$ cat config.mk
export PLATFORM = ihp-sg13g2
export DESIGN_NAME = bus_cycle_adapter
export DESIGN_NICKNAME = d
export VERILOG_FILES = /design/src/rtl/bus_cycle_adapter.sv
export SDC_FILE = /design/constraint.sdc
export NUM_CORES = 1
export LEC_CHECK = 0
export ABC_AREA = 0
export BUFFER_PORTS_ARGS = -buffer_cell sg13g2_buf_2
export CAP_MARGIN = 5
export CORE_MARGIN = 24
export CORE_UTILIZATION = 35
export DETAILED_ROUTE_END_ITERATION = 12
export MAX_ROUTING_LAYER = Metal4
export PLACE_DENSITY_LB_ADDON = 0.25
export REMOVE_ABC_BUFFERS = 1
export SLEW_MARGIN = 20
export SYNTH_ARGS = -nofsm -noshare
export SYNTH_HDL_FRONTEND = slang
export SYNTH_SLANG_ARGS = --single-unit
$ cat constraint.sdc
create_clock -name CLK -period 1.25 [get_ports CLK]
set_input_delay 0.125 -clock CLK [delete_from_list [all_inputs] [get_ports CLK]]
set_output_delay 0.125 -clock CLK [all_outputs]
set_load 0.005 [all_outputs]
$ cat src/rtl/bus_cycle_adapter.sv
// rtl/bus_cycle_adapter.sv - 8088 pin-level bus cycle to system request/ack bridge
// Optional INTA_VECTOR_EN: two-phase interrupt acknowledge returning irq_vector on the second cycle.
module bus_cycle_adapter #(
    parameter int unsigned MIN_WAIT  = 0,
    parameter logic [7:0]  IDLE_DATA = 8'hFF
) (
    input  logic        CLK,
    input  logic        RESET,
    input  logic        ALE,
    input  logic [11:0] A,
    input  logic [7:0]  outAD,
    input  logic [7:0]  enAD,
    input  logic        RD_n,
    input  logic        WR_n,
    input  logic        IOM,
    input  logic        INTA_n,
    output logic [7:0]  inAD,
    output logic        READY,
    output logic [19:0] sys_addr,
    output logic        sys_io,
    output logic        sys_we,
    output logic [7:0]  sys_wdata,
    output logic        sys_req,
    input  logic        sys_ack,
    input  logic [7:0]  sys_rdata,
    input  logic [7:0]  irq_vector
);

    typedef enum logic [2:0] {
        S_IDLE,
        S_ADDR,
        S_REQ,
        S_WAIT,
        S_DELAY,
        S_HOLD
    } state_t;

    // The cycle that sees the completion event counts as the first extra wait cycle.
    localparam logic [3:0] WAIT_LOAD = (MIN_WAIT == 0) ? 4'd0 : 4'(MIN_WAIT - 1);

    state_t      state, state_n;
    logic        ready_n;
    logic [7:0]  in_ad_n;
    logic [19:0] addr_n;
    logic        io_n;
    logic        we_n;
    logic [7:0]  wdata_n;
    logic [3:0]  wait_cnt, wait_cnt_n;

`ifdef INTA_VECTOR_EN
    logic        phase, phase_n;
`else
    logic        unused_irq;
    assign unused_irq = ^irq_vector;
`endif

    assign sys_req = (state == S_REQ);

    always_ff @(posedge CLK) begin
        if (RESET) begin
            state     <= S_IDLE;
            READY     <= 1'b1;
            inAD      <= IDLE_DATA;
            sys_addr  <= 20'd0;
            sys_io    <= 1'b0;
            sys_we    <= 1'b0;
            sys_wdata <= 8'd0;
            wait_cnt  <= 4'd0;
`ifdef INTA_VECTOR_EN
            phase     <= 1'b0;
`endif
        end else begin
            state     <= state_n;
            READY     <= ready_n;
            inAD      <= in_ad_n;
            sys_addr  <= addr_n;
            sys_io    <= io_n;
            sys_we    <= we_n;
            sys_wdata <= wdata_n;
            wait_cnt  <= wait_cnt_n;
`ifdef INTA_VECTOR_EN
            phase     <= phase_n;
`endif
        end
    end

    always_comb begin
        state_n    = state;
        ready_n    = READY;
        in_ad_n    = inAD;
        addr_n     = sys_addr;
        io_n       = sys_io;
        we_n       = sys_we;
        wdata_n    = sys_wdata;
        wait_cnt_n = wait_cnt;
`ifdef INTA_VECTOR_EN
        phase_n    = phase;
`endif
        case (state)
            S_IDLE: begin
                if (ALE) begin
                    addr_n  = {A, outAD};
                    io_n    = IOM;
                    ready_n = 1'b0;
                    state_n = S_ADDR;
                end
            end
            S_ADDR: begin
                // Read wins when both strobes are low.
                if (!RD_n) begin
                    we_n    = 1'b0;
                    state_n = S_REQ;
`ifdef INTA_VECTOR_EN
                    phase_n = 1'b0;
`endif
                end else if (!WR_n && enAD == 8'hFF) begin
                    wdata_n = outAD;
                    we_n    = 1'b1;
                    state_n = S_REQ;
`ifdef INTA_VECTOR_EN
                    phase_n = 1'b0;
`endif
                end else if (!INTA_n) begin
                    we_n = 1'b0;
`ifdef INTA_VECTOR_EN
                    in_ad_n = phase ? irq_vector : IDLE_DATA;
                    phase_n = ~phase;
                    if (MIN_WAIT == 0) begin
                        ready_n = 1'b1;
                        state_n = S_HOLD;
                    end else begin
                        wait_cnt_n = WAIT_LOAD;
                        state_n    = S_DELAY;
                    end
`else
                    in_ad_n = IDLE_DATA;
                    ready_n = 1'b1;
                    state_n = S_HOLD;
`endif
                end
            end
            S_REQ: begin
                state_n = S_WAIT;
            end
            S_WAIT: begin
                if (sys_ack) begin
                    if (!sys_we) begin
                        in_ad_n = sys_rdata;
                    end
                    if (MIN_WAIT == 0) begin
                        ready_n = 1'b1;
                        state_n = S_HOLD;
                    end else begin
                        wait_cnt_n = WAIT_LOAD;
                        state_n    = S_DELAY;
                    end
                end
            end
            S_DELAY: begin
                if (wait_cnt == 4'd0) begin
                    ready_n = 1'b1;
                    state_n = S_HOLD;
                end else begin
                    wait_cnt_n = wait_cnt - 4'd1;
                end
            end
            S_HOLD: begin
                if (RD_n && WR_n && INTA_n) begin
                    in_ad_n = IDLE_DATA;
                    state_n = S_IDLE;
                end
            end
            default: begin
                state_n = S_IDLE;
            end
        endcase
    end

endmodule

$ cat ihp-sg13g2_excerpts/config.mk
# From ihp-sg13g2/config.mk (excerpt)
# A value set with ?= is a default, which the design's own settings replace.
export DONT_USE_CELLS += \
sg13g2_lgcp_1 \
sg13g2_sighold \
sg13g2_slgcp_1 \
sg13g2_dfrbp_2
export IO_PLACER_V ?= Metal2
export IO_PLACER_H ?= Metal3
export MIN_ROUTING_LAYER    ?= Metal2
export MAX_ROUTING_LAYER    ?= Metal5
$ cat ihp-sg13g2_excerpts/tech.lef
# From ihp-sg13g2/lef/sg13g2_tech.lef (excerpt)
LAYER Metal1
  TYPE ROUTING ;
  DIRECTION HORIZONTAL ;
  PITCH 0.42 ;
  WIDTH 0.16 ;
END Metal1
LAYER Metal2
  TYPE ROUTING ;
  DIRECTION VERTICAL ;
  PITCH 0.48 ;
  WIDTH 0.20 ;
END Metal2
LAYER Metal3
  TYPE ROUTING ;
  DIRECTION HORIZONTAL ;
  PITCH 0.42 ;
  WIDTH 0.20 ;
END Metal3
LAYER Metal4
  TYPE ROUTING ;
  DIRECTION VERTICAL ;
  PITCH 0.48 ;
  WIDTH 0.20 ;
END Metal4
LAYER Metal5
  TYPE ROUTING ;
  DIRECTION HORIZONTAL ;
  PITCH 0.42 ;
  WIDTH 0.20 ;
END Metal5
# From ihp-sg13g2/lef/sg13g2_stdcell.lef (excerpt)
SITE CoreSite
  CLASS CORE ;
  SIZE 0.48 BY 3.78 ;
END CoreSite
$ cat ihp-sg13g2_excerpts/setRC.tcl
# From ihp-sg13g2/setRC.tcl (excerpt)
# kohm/um and pF/um, for estimates until the routed wires are extracted.
set_layer_rc -layer Metal2 -resistance 2.53519E-03 -capacitance 1.69121E-04
set_layer_rc -layer Metal3 -resistance 1.54329E-03 -capacitance 1.82832E-04
set_layer_rc -layer Metal4 -resistance 6.31424E-04 -capacitance 1.66454E-04
set_layer_rc -layer Metal5 -resistance 6.84051E-04 -capacitance 8.57431E-05
set_wire_rc -signal -resistance 2.07259E-03 -capacitance 1.73072E-04
set_wire_rc -clock -resistance 2.48603E-03 -capacitance 1.44812E-04
$ cat ihp-sg13g2_excerpts/cells.lib
/* An excerpt, not the whole library; the values are those that the flow read. It holds, for a
   selection of cell families, the type with the most total area after synthesis of the first run.
   Some cells of the worst setup path after synthesis of the first run are included. Some of that
   path's arcs have their delay table, in full. Other cells, attributes and tables are omitted. */
/* ihp-sg13g2/lib/sg13g2_stdcell_typ_1p20V_25C.lib */
library (sg13g2_stdcell_typ_1p20V_25C) {
  delay_model : table_lookup;
  capacitive_load_unit (1,pf);
  leakage_power_unit : "1pW";
  time_unit : "1ns";
  voltage_unit : "1V";
  nom_temperature : 25;
  nom_voltage : 1.2;
  operating_conditions (sg13g2_stdcell_typ_1p20V_25C) {
    process : 1;
    temperature : 25;
    voltage : 1.2;
  }
  lu_table_template (TIMING_DELAY_7x7ds1) {
    variable_1 : input_net_transition;
    variable_2 : total_output_net_capacitance;
  }
  cell (sg13g2_a21oi_1) {
    area : 9.072;
    cell_leakage_power : 114.477;
    pin (Y) {
      direction : "output";
      function : "!((A1*A2)+B1)";
    }
    pin (A1) {
      direction : "input";
      capacitance : 0.00301392;
      rise_capacitance : 0.00298592;
      fall_capacitance : 0.00304192;
    }
    pin (A2) {
      direction : "input";
      capacitance : 0.00304949;
      rise_capacitance : 0.00309582;
      fall_capacitance : 0.00300316;
    }
    pin (B1) {
      direction : "input";
      capacitance : 0.00287829;
      rise_capacitance : 0.0029488;
      fall_capacitance : 0.00280779;
    }
  }
  cell (sg13g2_buf_8) {
    area : 23.5872;
    pin (X) {
      direction : "output";
      function : "A";
      timing () {
        related_pin : "A";
        timing_sense : positive_unate;
        timing_type : combinational;
        cell_rise (TIMING_DELAY_7x7ds1) {
          index_1 ("0.0186, 0.0966, 0.174, 0.3294, 0.6408, 1.263, 2.5074");
          index_2 ("0.001, 0.1872, 0.312, 0.5184, 0.864, 1.44, 2.4");
          values ( \
            "0.0558704, 0.128711, 0.172578, 0.244419, 0.365035, 0.565099, 0.898737", \
            "0.0936785, 0.167695, 0.211413, 0.283443, 0.403843, 0.604508, 0.938082", \
            "0.118276, 0.194256, 0.23788, 0.309986, 0.430223, 0.630608, 0.964049", \
            "0.153844, 0.234287, 0.277558, 0.348997, 0.468887, 0.668695, 1.00243", \
            "0.202884, 0.292883, 0.335451, 0.406911, 0.526009, 0.725633, 1.05896", \
            "0.269509, 0.377137, 0.419155, 0.489546, 0.608051, 0.806617, 1.13888", \
            "0.359444, 0.487487, 0.536873, 0.606497, 0.725066, 0.923544, 1.25452" \
          );
        }
      }
    }
    pin (A) {
      direction : "input";
      capacitance : 0.00856578;
      rise_capacitance : 0.00870885;
      fall_capacitance : 0.00842272;
    }
  }
  cell (sg13g2_dfrbpq_1) {
    area : 48.9888;
    cell_leakage_power : 510.516;
    pin (Q) {
      direction : "output";
      function : "IQ";
    }
    pin (CLK) {
      direction : "input";
      capacitance : 0.00276968;
      rise_capacitance : 0.00296935;
      fall_capacitance : 0.00253673;
    }
    pin (D) {
      direction : "input";
      capacitance : 0.00141962;
      rise_capacitance : 0.00140953;
      fall_capacitance : 0.00142972;
    }
    pin (RESET_B) {
      direction : "input";
      capacitance : 0.00508666;
      rise_capacitance : 0.00509659;
      fall_capacitance : 0.00507838;
    }
    ff (IQ,IQN) {
      clear : "RESET_B'";
      clocked_on : "CLK";
      next_state : "D";
    }
  }
  cell (sg13g2_mux2_1) {
    area : 18.144;
    cell_leakage_power : 246.339;
    pin (X) {
      direction : "output";
      function : "(!S*A0)+(S*A1)";
    }
    pin (A0) {
      direction : "input";
      capacitance : 0.00278055;
      rise_capacitance : 0.00282301;
      fall_capacitance : 0.00273808;
    }
    pin (A1) {
      direction : "input";
      capacitance : 0.00288461;
      rise_capacitance : 0.0029269;
      fall_capacitance : 0.00284232;
    }
    pin (S) {
      direction : "input";
      capacitance : 0.00505031;
      rise_capacitance : 0.00509659;
      fall_capacitance : 0.00500403;
    }
  }
  cell (sg13g2_nand2_1) {
    area : 7.2576;
    cell_leakage_power : 81.2456;
    pin (Y) {
      direction : "output";
      function : "!(A*B)";
    }
    pin (A) {
      direction : "input";
      capacitance : 0.00288593;
      rise_capacitance : 0.00292764;
      fall_capacitance : 0.00284422;
    }
    pin (B) {
      direction : "input";
      capacitance : 0.00297812;
      rise_capacitance : 0.00309603;
      fall_capacitance : 0.0028602;
    }
  }
  cell (sg13g2_nand2b_1) {
    area : 9.072;
    pin (Y) {
      direction : "output";
      function : "!(!A_N*B)";
      timing () {
        related_pin : "A_N";
        timing_sense : positive_unate;
        timing_type : combinational;
        cell_rise (TIMING_DELAY_7x7ds1) {
          index_1 ("0.0186, 0.0966, 0.174, 0.3294, 0.6408, 1.263, 2.5074");
          index_2 ("0.001, 0.0234, 0.039, 0.0648, 0.108, 0.18, 0.3");
          values ( \
            "0.0520899, 0.117563, 0.161084, 0.23316, 0.35317, 0.5536, 0.887144", \
            "0.0854411, 0.151485, 0.195193, 0.267197, 0.387421, 0.587662, 0.921631", \
            "0.106475, 0.173123, 0.216762, 0.288729, 0.409, 0.609352, 0.943071", \
            "0.136113, 0.205001, 0.248552, 0.320037, 0.440378, 0.640785, 0.97438", \
            "0.176159, 0.251246, 0.294552, 0.365985, 0.48575, 0.68581, 1.01954", \
            "0.230913, 0.318409, 0.361631, 0.432675, 0.552261, 0.75204, 1.08467", \
            "0.301708, 0.409804, 0.456663, 0.529058, 0.649462, 0.848381, 1.18183" \
          );
        }
      }
    }
    pin (A_N) {
      direction : "input";
      capacitance : 0.00224218;
      rise_capacitance : 0.0022721;
      fall_capacitance : 0.00221226;
    }
    pin (B) {
      direction : "input";
      capacitance : 0.00302537;
      rise_capacitance : 0.00314371;
      fall_capacitance : 0.00290704;
    }
  }
}
# [Cells and area after synthesis of the first run, for the excerpt's cell types]
[synth_cells_by_type] lib_cell="dfrbpq_1" n=46 area_um2=2253.5
[synth_cells_by_type] lib_cell="nand2_1" n=64 area_um2=464.5
[synth_cells_by_type] lib_cell="a21oi_1" n=36 area_um2=326.6
[synth_cells_by_type] lib_cell="mux2_1" n=8 area_um2=145.2
[synth_cells_by_type] lib_cell="nand2b_1" n=12 area_um2=108.9
[synth_cells_by_type] lib_cell="buf_8" n=2 area_um2=47.2
[synth_cells_by_type] lib_cell="other types (27)" n=73 area_um2=747.5
[synth_cells_by_type] lib_cell="all cells" n=241 area_um2=4093.2

# [Worst setup path after synthesis of the first run, arc by arc]
# Ideal clock, no wire load.
[synth_launch] path_type="input -> register" input_arrival_ns=0.1250
[synth_path_arcs] lib_cell="nand4_1" arc="D to Y" edges="rise to fall" in_slew_ns=0.0000 fanout=1 load_cap_pF=0.0054 cell_delay_ns=0.1112 t_out_ns=0.2362
[synth_path_arcs] lib_cell="nor4_2" arc="D to Y" edges="fall to rise" in_slew_ns=0.0955 fanout=5 load_cap_pF=0.0132 cell_delay_ns=0.1604 t_out_ns=0.3966
[synth_path_arcs] lib_cell="nand2b_1" arc="A_N to Y" edges="rise to rise" in_slew_ns=0.1763 fanout=2 load_cap_pF=0.0060 cell_delay_ns=0.1218 t_out_ns=0.5184
[synth_path_arcs] lib_cell="a21o_1" arc="A2 to X" edges="rise to rise" in_slew_ns=0.0422 fanout=1 load_cap_pF=0.0087 cell_delay_ns=0.1191 t_out_ns=0.6375
[synth_path_arcs] lib_cell="buf_8" arc="A to X" edges="rise to rise" in_slew_ns=0.0512 fanout=8 load_cap_pF=0.0408 cell_delay_ns=0.0873 t_out_ns=0.7248
[synth_path_arcs] lib_cell="mux2_1" arc="S to X" edges="rise to fall" in_slew_ns=0.0349 fanout=1 load_cap_pF=0.0014 cell_delay_ns=0.1469 t_out_ns=0.8717
[synth_path_end] arrival_time_ns=0.8717 t_required_ns=1.1282 slack_ns=0.2565

==> results.cfg, run 1 <==
[clock_tree]
holdBufCountCts = 0
cts.sinks = 46
cts_post_setup_buffers_inserted = 0
root_buf_cell = sg13g2_buf_4
cts_max_level = 3
cts_tree = done
cts_repair_resize_count = 0
ctsLongestPathBuffers = 2
clock_latency_ns = 0.22
numCtsBuffers = 9
path_clk_slew_ns = 0.05

[finish]
final-instance-count-excl-fill = 384
share_of_layout_cells_above_drive_strength_1_pct = 28.6
antenna_diode_count = 0
layout_area_overhead_pct = 29.5
n_fill_cell = 676
register_area_sq_um = 2250
area_of_combinational_cells_with_multiple_inputs_sq_um = 1640
layout.cells.most_common = sg13g2_buf_2
final_net_count = 436
leading_cell_types_in_the_layout_fill_and_taps_excluded = 88 x sg13g2_buf_2, 64 x sg13g2_nand2_1, 46 x sg13g2_dfrbpq_1, 46 x sg13g2_tiehi, 36 x sg13g2_a21oi_1
layout.core_utilization_pct = 48.1

[floorplanning]
ioPinCount = 92
floorplan.rows = 27
overall_die_width_um = 156
floorplan.tapcells = 0
floorplan.core_area_sq_um = 11000
floorplan.initialDensity_pct = 37.1
total_die_area_sq_um = 24400
die_h_um = 156

[global_routing]
globalRouteOverflowTotal = 0
track_usage_pct = 6.90
first_pass_grt_wire_length_um = 13300
grt_antenna_before_repair = 0
grt_pass1_vias = 2036
grt_start_max_net_pins = 9

[worst_setup_path]
critical-path-slowest-cell = sg13g2_dfrbpq_1
timing.critical_path.arrival_ns = 1.25
worst_setup_path_startpoint = state[1]
crit_path_start_kind = flop
required_ns = 1.36
endpoint_kind = flop
cells_along_the_critical_path = buf_1 > o21ai_1 > a22oi_1 > a21o_1 > mux2_1
worst_r2r_path_depth = 5
crit_path_max_incr_delay_ns = 0.26
worstSetupPathType = reg -> reg
r2r_end = inAD[2]
crit_family = compound AO/OA/AOI/OAI gates
reg2reg_setup_slack_ns = 0.11
worstReg2RegStart = state[1]
path_buf_inv = 1
path_max_fanout = 8

[min_path]
min_from = A[9]
worst_hold_path.num_cells = 3
min_delay_worst_endpoint = sys_addr[17]
min-delay-path-class = in -> reg

[drt]
routedWlPerCell_um = 23.5
finalWirelength_um = 9030
drt.antenna.violating_nets = 0
metal2_length_um = 5040
metal3_wirelength_um = 3970
drt_pre_antenna_iters = 4
top_layer_used = Metal4
drtIter0Drc = 89
detailroute.wirelength.metal4_um = 20
drcViolationCount = 0
num_vias = 1908
route.detailed.vias_per_inst = 4.97

[placement]
dpl_worst_slack_ns = 0.0687
io_buffers = 83
dpl.hpwl_um = 7480
placed_cells_incl_taps = 373
finalWeightedCongestion = 0.651

[timing]
post-route-period-util_pct = 91.6
final-hold-violation-count = 0
finalMaxSlewViolations = 0
final-setup-viol-count = 0
final.setup.tns_ns = 0
fanout_violations = 0
worst_clock_skew_ns = 0.00572
max_clock_freq_mhz = 873
remaining_max_slew_budget_at_the_tightest_pin_pct = 84.6
grt_setup_unrepaired = false
layout_min_cycle_time_ns = 1.14
worst_pin_slew_ns = 0.385
slack_of_the_critical_path_ns = 0.105

[yosys]
synth_top_flop_cell = sg13g2_dfrbpq_1
synth.lib_cells_used.distinct = 33
synth.yosys.seq_area_share_pct = 55.1
synth.ff_latch_count = 46
syn_avg_cell_area_sq_um = 17.0
mappedNetlistArea_sq_um = 4090
synthesis.yosys.warnings = 1
netlist_instances = 241

[outcome]
run_status = completed

[power]
power_density_nw_per_um2 = 628
power.static_leakage_uw = 0.376
peakVddDrop_mv = 4.10

[run]
drv_cap = 0
metrics by stage:
| stage | power, uW | hold WS [ns] | cell area [sq um] |
|---|---|---|---|
| 2_1_floorplan | 2500 | 0.178 | 4250 |
| 3_3_place_gp | 2760 | 0.282 | 5160 |
| 3_5_place_dp | 2780 | 0.285 | 5160 |
| 4_1_cts | 3360 | 0.0600 | 5300 |
| 5_1_grt | 3500 | 0.0472 | 5300 |
| 6_report | 3330 | 0.0693 | 5300 |
layout make-up:
class | count | share of cell area, %
Clock buffer | 9 | 2.46
Clock inverter | 2 | 0.205
Inverter | 4 | 0.479
Multi-Input combinational cell | 174 | 30.9
Sequential cell | 46 | 42.5
Tie cell | 46 | 6.30
Timing Repair Buffer | 103 | 17.1
routing by layer:
metal | GRT usage [%] | vias up
Metal2 | 12.4 | 821
Metal3 | 7.93 | 5
Metal4 | 0 | 0
Metal1 | - | 1082
Metal5 | - | -
cells by family (layout without fill, tap and decap cells):
| kind of cell | count (synthesis) | after routing | share of synthesized area (%) |
|---|---|---|---|
| other | 1 | 46 | 0.177 |
| buffers and inverters | 20 | 118 | 4.74 |
| AND/OR/NAND/NOR | 120 | 120 | 25.8 |
| multiplexers | 8 | 8 | 3.55 |
| flip-flops | 46 | 46 | 55.1 |
| AO/OA/AOI/OAI | 46 | 46 | 10.7 |
worst max-delay path by stage:
stage / endpoint / slack [ns] / cells after the start
2_1_floorplan: sys_addr[0] / 0.19 / 4
3_3_place_gp: inAD[0] / 0.09 / 6
3_5_place_dp: inAD[3] / 0.07 / 6
4_1_cts: inAD[2] / 0.10 / 5
5_1_grt: inAD[7] / 0.02 / 5
6_report: inAD[2] / 0.11 / 5
state kept, by name, indices dropped and copies added (netlist names):
register / count
sys_addr: 20
inAD: 8
sys_wdata: 8
wait_cnt: 4
state: 3
READY: 1
sys_io: 1
sys_we: 1
worst min-delay path, stage by stage:
cell and delay (ns):
sg13g2_buf_2 0.06, sg13g2_nand2_1 0.03, sg13g2_a21oi_1 0.05
report_power, final:
part	internal (uW)	switching (uW)
clock	270	315
combinational	263	309
sequential	2110	56.1
total	2640	680
synthesized netlist by cell type, drive strengths merged (3+ instances only):
cell | n | area, sq um
nand2 | 64 | 464
dfrbpq | 46 | 2250
a21oi | 36 | 327
buf | 16 | 169
nand2b | 13 | 123
or2 | 9 | 90.7
mux2 | 8 | 145
nor2 | 8 | 65.3
inv | 4 | 25.4
nand3 | 4 | 36.3
nand3b | 4 | 50.8
nor3 | 4 | 50.8
nor4 | 4 | 54.4
o21ai | 4 | 36.3
a21o | 3 | 38.1
(Power assumes the default switching activity.)
==> run 2, diff against run 1 <==
- REMOVE_ABC_BUFFERS: 1 -> unset
==> run 2 against run 1 <==
Compared with the run above: sequential share of layout area is essentially flat; global-route usage is essentially flat; sequential power is essentially flat; fmax grew 5.6%; first-iteration DRC count grew 11%; hold slack lost 0.013 ns; via count shrank 2.9%; highest routed layer unchanged; cell count shrank 0.26%; register-to-register slack gained 0.06 ns; critical path depth shrank 1; worst setup slack gained 0.060 ns.
==> results.cfg, run 2 (synthesis gave the netlist of run 1 again) <==
[outcome]
run_status = completed

[clock_tree]
cts_repair_resize_count = 0
path_clk_slew_ns = 0.05
root_buf_cell = sg13g2_buf_4
ctsLongestPathBuffers = 2
cts_max_level = 3
cts.sinks = 46
numCtsBuffers = 9
holdBufCountCts = 0
cts_post_setup_buffers_inserted = 0
cts_tree = done
clock_latency_ns = 0.24

[finish]
leading_cell_types_in_the_layout_fill_and_taps_excluded = 86 x sg13g2_buf_2, 64 x sg13g2_nand2_1, 46 x sg13g2_dfrbpq_1, 46 x sg13g2_tiehi, 36 x sg13g2_a21oi_1
final-instance-count-excl-fill = 383
share_of_layout_cells_above_drive_strength_1_pct = 28.5
regMostFlops = sys_addr
largest_register_ff_count = 20
antenna_diode_count = 0
layout_area_overhead_pct = 29.6
final_net_count = 435
reg.largest.list = sys_addr (20), inAD (8), sys_wdata (8)
layout.cells.most_common = sg13g2_buf_2

[timing]
remaining_max_slew_budget_at_the_tightest_pin_pct = 85.7
grt_setup_unrepaired = false
final-hold-violation-count = 0
final.setup.tns_ns = 0
worst_pin_slew_ns = 0.358
finalMaxSlewViolations = 0
slack_of_the_critical_path_ns = 0.166
max_clock_freq_mhz = 922
final.hold.worst_slack_ns = 0.0561
layout_min_cycle_time_ns = 1.08
final-setup-viol-count = 0
fanout_violations = 0
worst_clock_skew_ns = 0.00636
post-route-period-util_pct = 86.8

[drt]
route.detailed.vias_per_inst = 4.84
drtIter0Drc = 99
metal3_wirelength_um = 4160
drcViolationCount = 0
routedWlPerCell_um = 22.8
finalWirelength_um = 8740
metal2_length_um = 4540
num_vias = 1852
drt.antenna.violating_nets = 0
detailroute.wirelength.metal4_um = 40
drt_pre_antenna_iters = 4

[run]
drv_cap = 0

[power]
power.static_leakage_uw = 0.377
peakVddDrop_mv = 6.96
power_density_nw_per_um2 = 627

[worst_setup_path]
r2r_end = inAD[5]
worst_r2r_path_depth = 4
required_ns = 1.37
reg2reg_setup_slack_ns = 0.17
timing.critical_path.arrival_ns = 1.20
crit_path_max_incr_delay_ns = 0.28
path_buf_inv = 0
setup.worst_path.end = inAD[5]
worstSetupPathDepth = 4
crit_family = compound AO/OA/AOI/OAI gates
worstSetupPathType = reg -> reg
path_max_fanout = 8
critical-path-slowest-cell = sg13g2_a21o_1
crit_path_start_kind = flop
endpoint_kind = flop
worst_setup_path_startpoint = state[2]
worstReg2RegStart = state[2]
cells_along_the_critical_path = nand2b_2 > nor2_2 > a21o_1 > mux2_1

[floorplanning]
ioPinCount = 92
total_die_area_sq_um = 24400
floorplan.initialDensity_pct = 37.1
floorplan.rows = 27
floorplan.core_area_sq_um = 11000
overall_die_width_um = 156
die_h_um = 156
floorplan.tapcells = 0

[placement]
placed_cells_incl_taps = 372
finalWeightedCongestion = 0.646
dpl.hpwl_um = 7150
io_buffers = 83
dpl_worst_slack_ns = 0.0427

[global_routing]
track_usage_pct = 6.92
first_pass_grt_wire_length_um = 13100
grt_antenna_before_repair = 0
grt_start_max_net_pins = 9
grt_pass1_vias = 1989
globalRouteOverflowTotal = 0

[min_path]
min-delay-path-class = in -> reg
run 2: changes by cell type in the layout (fill, tap and decap cells not counted), sizes merged:
cell,before,now
buf,112,111
run 2: cell type report:
class                           instances  area [sq um]
Clock buffer                            9           131
Clock inverter                          2          10.9
Inverter                                4          25.4
Fill cell                             680          5720
Timing Repair Buffer                  102           913
Multi-Input combinational cell        174          1640
Tie cell                               46           334
Sequential cell                        46          2250
run 2: worst reg2reg max path, delay by kind of cell, from the launching register on:
family | cells | stage delay, ns
mux | 1 | 0.21
compound gates | 1 | 0.28
flops | 1 | 0.22
simple gates | 2 | 0.26
run 2: worst min path at each step:
stage / start / to / slack (ns) / cells after the start
2_1_floorplan: outAD[0] / sys_addr[0] / 0.23 / 2
3_3_place_gp: wait_cnt[3] / wait_cnt[3] / 0.28 / 2
3_5_place_dp: sys_wdata[4] / sys_wdata[4] / 0.29 / 2
4_1_cts: A[9] / sys_addr[17] / 0.04 / 3
5_1_grt: outAD[3] / sys_addr[3] / 0.03 / 3
6_report: A[9] / sys_addr[17] / 0.06 / 3
run 2: power breakdown:
part	switching, uW	internal (uW)
clock network	320	269
registers	51.7	2110
logic	310	261
total	683	2640
run 2: routing by layer:
layer | vias to the layer above | share of wire [%] | global-route usage [%]
Metal5 | - | 0 | -
Metal4 | 0 | 0.46 | 0
Metal3 | 10 | 48 | 8.53
Metal2 | 762 | 52 | 11.8
Metal1 | 1080 | - | -
run 2: through the flow:
| step | power (uW) | utilization (%) | cell area, sq um |
|---|---|---|---|
| 4_1_cts | 3360 | 48.1 | 5310 |
| 5_1_grt | 3500 | 48.1 | 5310 |
| 2_1_floorplan | 2570 | - | 4420 |
| 3_5_place_dp | 2770 | 46.8 | 5160 |
| 3_3_place_gp | 2760 | 46.8 | 5160 |
| 6_report | 3330 | 48.1 | 5310 |
==> run 3, diff against run 2 <==
- PLACE_DENSITY_LB_ADDON: 0.25 -> unset
==> run 3 against run 2 <==
Compared with the run above: first-iteration DRC count is 23% higher; final area increased by 0.10%; clock skew down 0.0025 ns; core utilization barely moved; fmax decreased by 0.78%; die area unchanged; combinational power increased by 2%; register-to-register slack is essentially flat; clock power barely moved; critical endpoint is now inAD[0].
==> results.cfg, run 3 (synthesis gave the netlist of run 1 again) <==
[outcome]
run_status = completed

[floorplanning]
floorplan.tapcells = 0
floorplan.core_area_sq_um = 11000
floorplan.rows = 27
total_die_area_sq_um = 24400
ioPinCount = 92
floorplan.initialDensity_pct = 37.1
overall_die_width_um = 156
die_h_um = 156

[finish]
n_fill_cell = 671
finish.instance_area_sq_um = 5310
antenna_diode_count = 0
reg.largest.list = sys_addr (20), inAD (8), sys_wdata (8)
largest_register_ff_count = 20
share_of_layout_cells_above_drive_strength_1_pct = 28.1
layout.cells.most_common = sg13g2_buf_2
register_area_sq_um = 2250
final_net_count = 436
regMostFlops = sys_addr
layout_area_overhead_pct = 29.7
leading_cell_types_in_the_layout_fill_and_taps_excluded = 85 x sg13g2_buf_2, 64 x sg13g2_nand2_1, 46 x sg13g2_dfrbpq_1, 46 x sg13g2_tiehi, 36 x sg13g2_a21oi_1
area_of_combinational_cells_with_multiple_inputs_sq_um = 1640

[worst_setup_path]
required_ns = 1.37
worstSetupPathType = reg -> reg
crit_path_start_kind = flop
timing.critical_path.arrival_ns = 1.21
endpoint_kind = flop
path_max_fanout = 8

[timing]
post-route-period-util_pct = 87.4
final-setup-viol-count = 0
final.setup.tns_ns = 0
grt_setup_unrepaired = false
worst_pin_slew_ns = 0.325
max_clock_freq_mhz = 915
finalMaxSlewViolations = 0
layout_min_cycle_time_ns = 1.09
final.hold.worst_slack_ns = 0.0570
final-hold-violation-count = 0
worst_clock_skew_ns = 0.00381
remaining_max_slew_budget_at_the_tightest_pin_pct = 87.0
fanout_violations = 0

[power]
power.static_leakage_uw = 0.377
power_density_nw_per_um2 = 628
peakVddDrop_mv = 8.87

[drt]
route.detailed.vias_per_inst = 5.06
drtIter0Drc = 122
num_vias = 1942
drt_pre_antenna_iters = 4
finalWirelength_um = 8940
drt.antenna.violating_nets = 0
routedWlPerCell_um = 23.3
drcViolationCount = 0

[clock_tree]
ctsLongestPathBuffers = 2
holdBufCountCts = 0
cts_tree = done
numCtsBuffers = 9
root_buf_cell = sg13g2_buf_4
cts.sinks = 46
cts_repair_resize_count = 0
path_clk_slew_ns = 0.04
clock_latency_ns = 0.23
cts_post_setup_buffers_inserted = 0
cts_max_level = 3

[global_routing]
grt_start_max_net_pins = 9
grt_antenna_before_repair = 0
grt_pass1_vias = 2004
use_metal3_pct = 8.41
track_usage_pct = 6.94
global_route.usage.metal4_pct = 0
globalRouteOverflowTotal = 0
global_route.usage.metal2_pct = 12.0
first_pass_grt_wire_length_um = 13200
grt.busiest_layer = Metal2

[placement]
io_buffers = 83
place_area_sq_um = 5170
finalWeightedCongestion = 0.674
dpl.hpwl_um = 7240

[min_path]
min-delay-path-class = in -> reg

[run]
drv_cap = 0
==> run 3: changes by cell type in the layout (fill, tap and decap cells not counted) <==
cell / before / now
sg13g2_buf_2: 86 / 85
sg13g2_buf_1: 15 / 17
==> run 3: through the flow <==
step	cells	power, uW	utilization (%)	setup WS (ns)
5_1_grt	384	3500	48.2	0.0630
6_report	384	3330	48.2	0.157
4_1_cts	384	3360	48.2	0.154
3_5_place_dp	373	2780	46.9	0.0721
2_1_floorplan	286	2570	-	0.256
3_3_place_gp	373	2770	46.9	0.103
==> run 3: where the power goes <==
group,internal [uW],switching [uW]
combinational,265,316
clock,269,319
sequential,2110,51.7
==> run 3: routing by layer <==
layer	wire length [um]	vias to the layer above
Metal1	-	1082
Metal2	4670	835
Metal3	4160	25
Metal4	112	0
Metal5	0	-
==> run 3: cell type report <==
| type | instances | area share (%) |
|---|---|---|
| Sequential cell | 46 | 42.4 |
| Multi-Input combinational cell | 174 | 30.9 |
| Timing Repair Buffer | 103 | 17.3 |
| Tie cell | 46 | 6.29 |
| Clock buffer | 9 | 2.46 |
| Inverter | 4 | 0.478 |
| Clock inverter | 2 | 0.205 |
==> run 3: path summary, 6_finish.rpt <==
kind                 from            to  slack [ns]  cells past startpoint
min reg2reg  sys_wdata[0]  sys_wdata[0]        0.30                      2
max reg2reg      state[2]       inAD[0]        0.16                      4
min                   IOM        sys_io        0.06                      3
max              state[2]       inAD[0]        0.16                      4
==> run 3: worst max-delay path: stages, from the launching register on <==
cell,delay [ns]
sg13g2_dfrbpq_1,0.22
sg13g2_nand2b_2,0.15
sg13g2_nor2_2,0.12
sg13g2_a21o_1,0.28
sg13g2_mux2_1,0.21
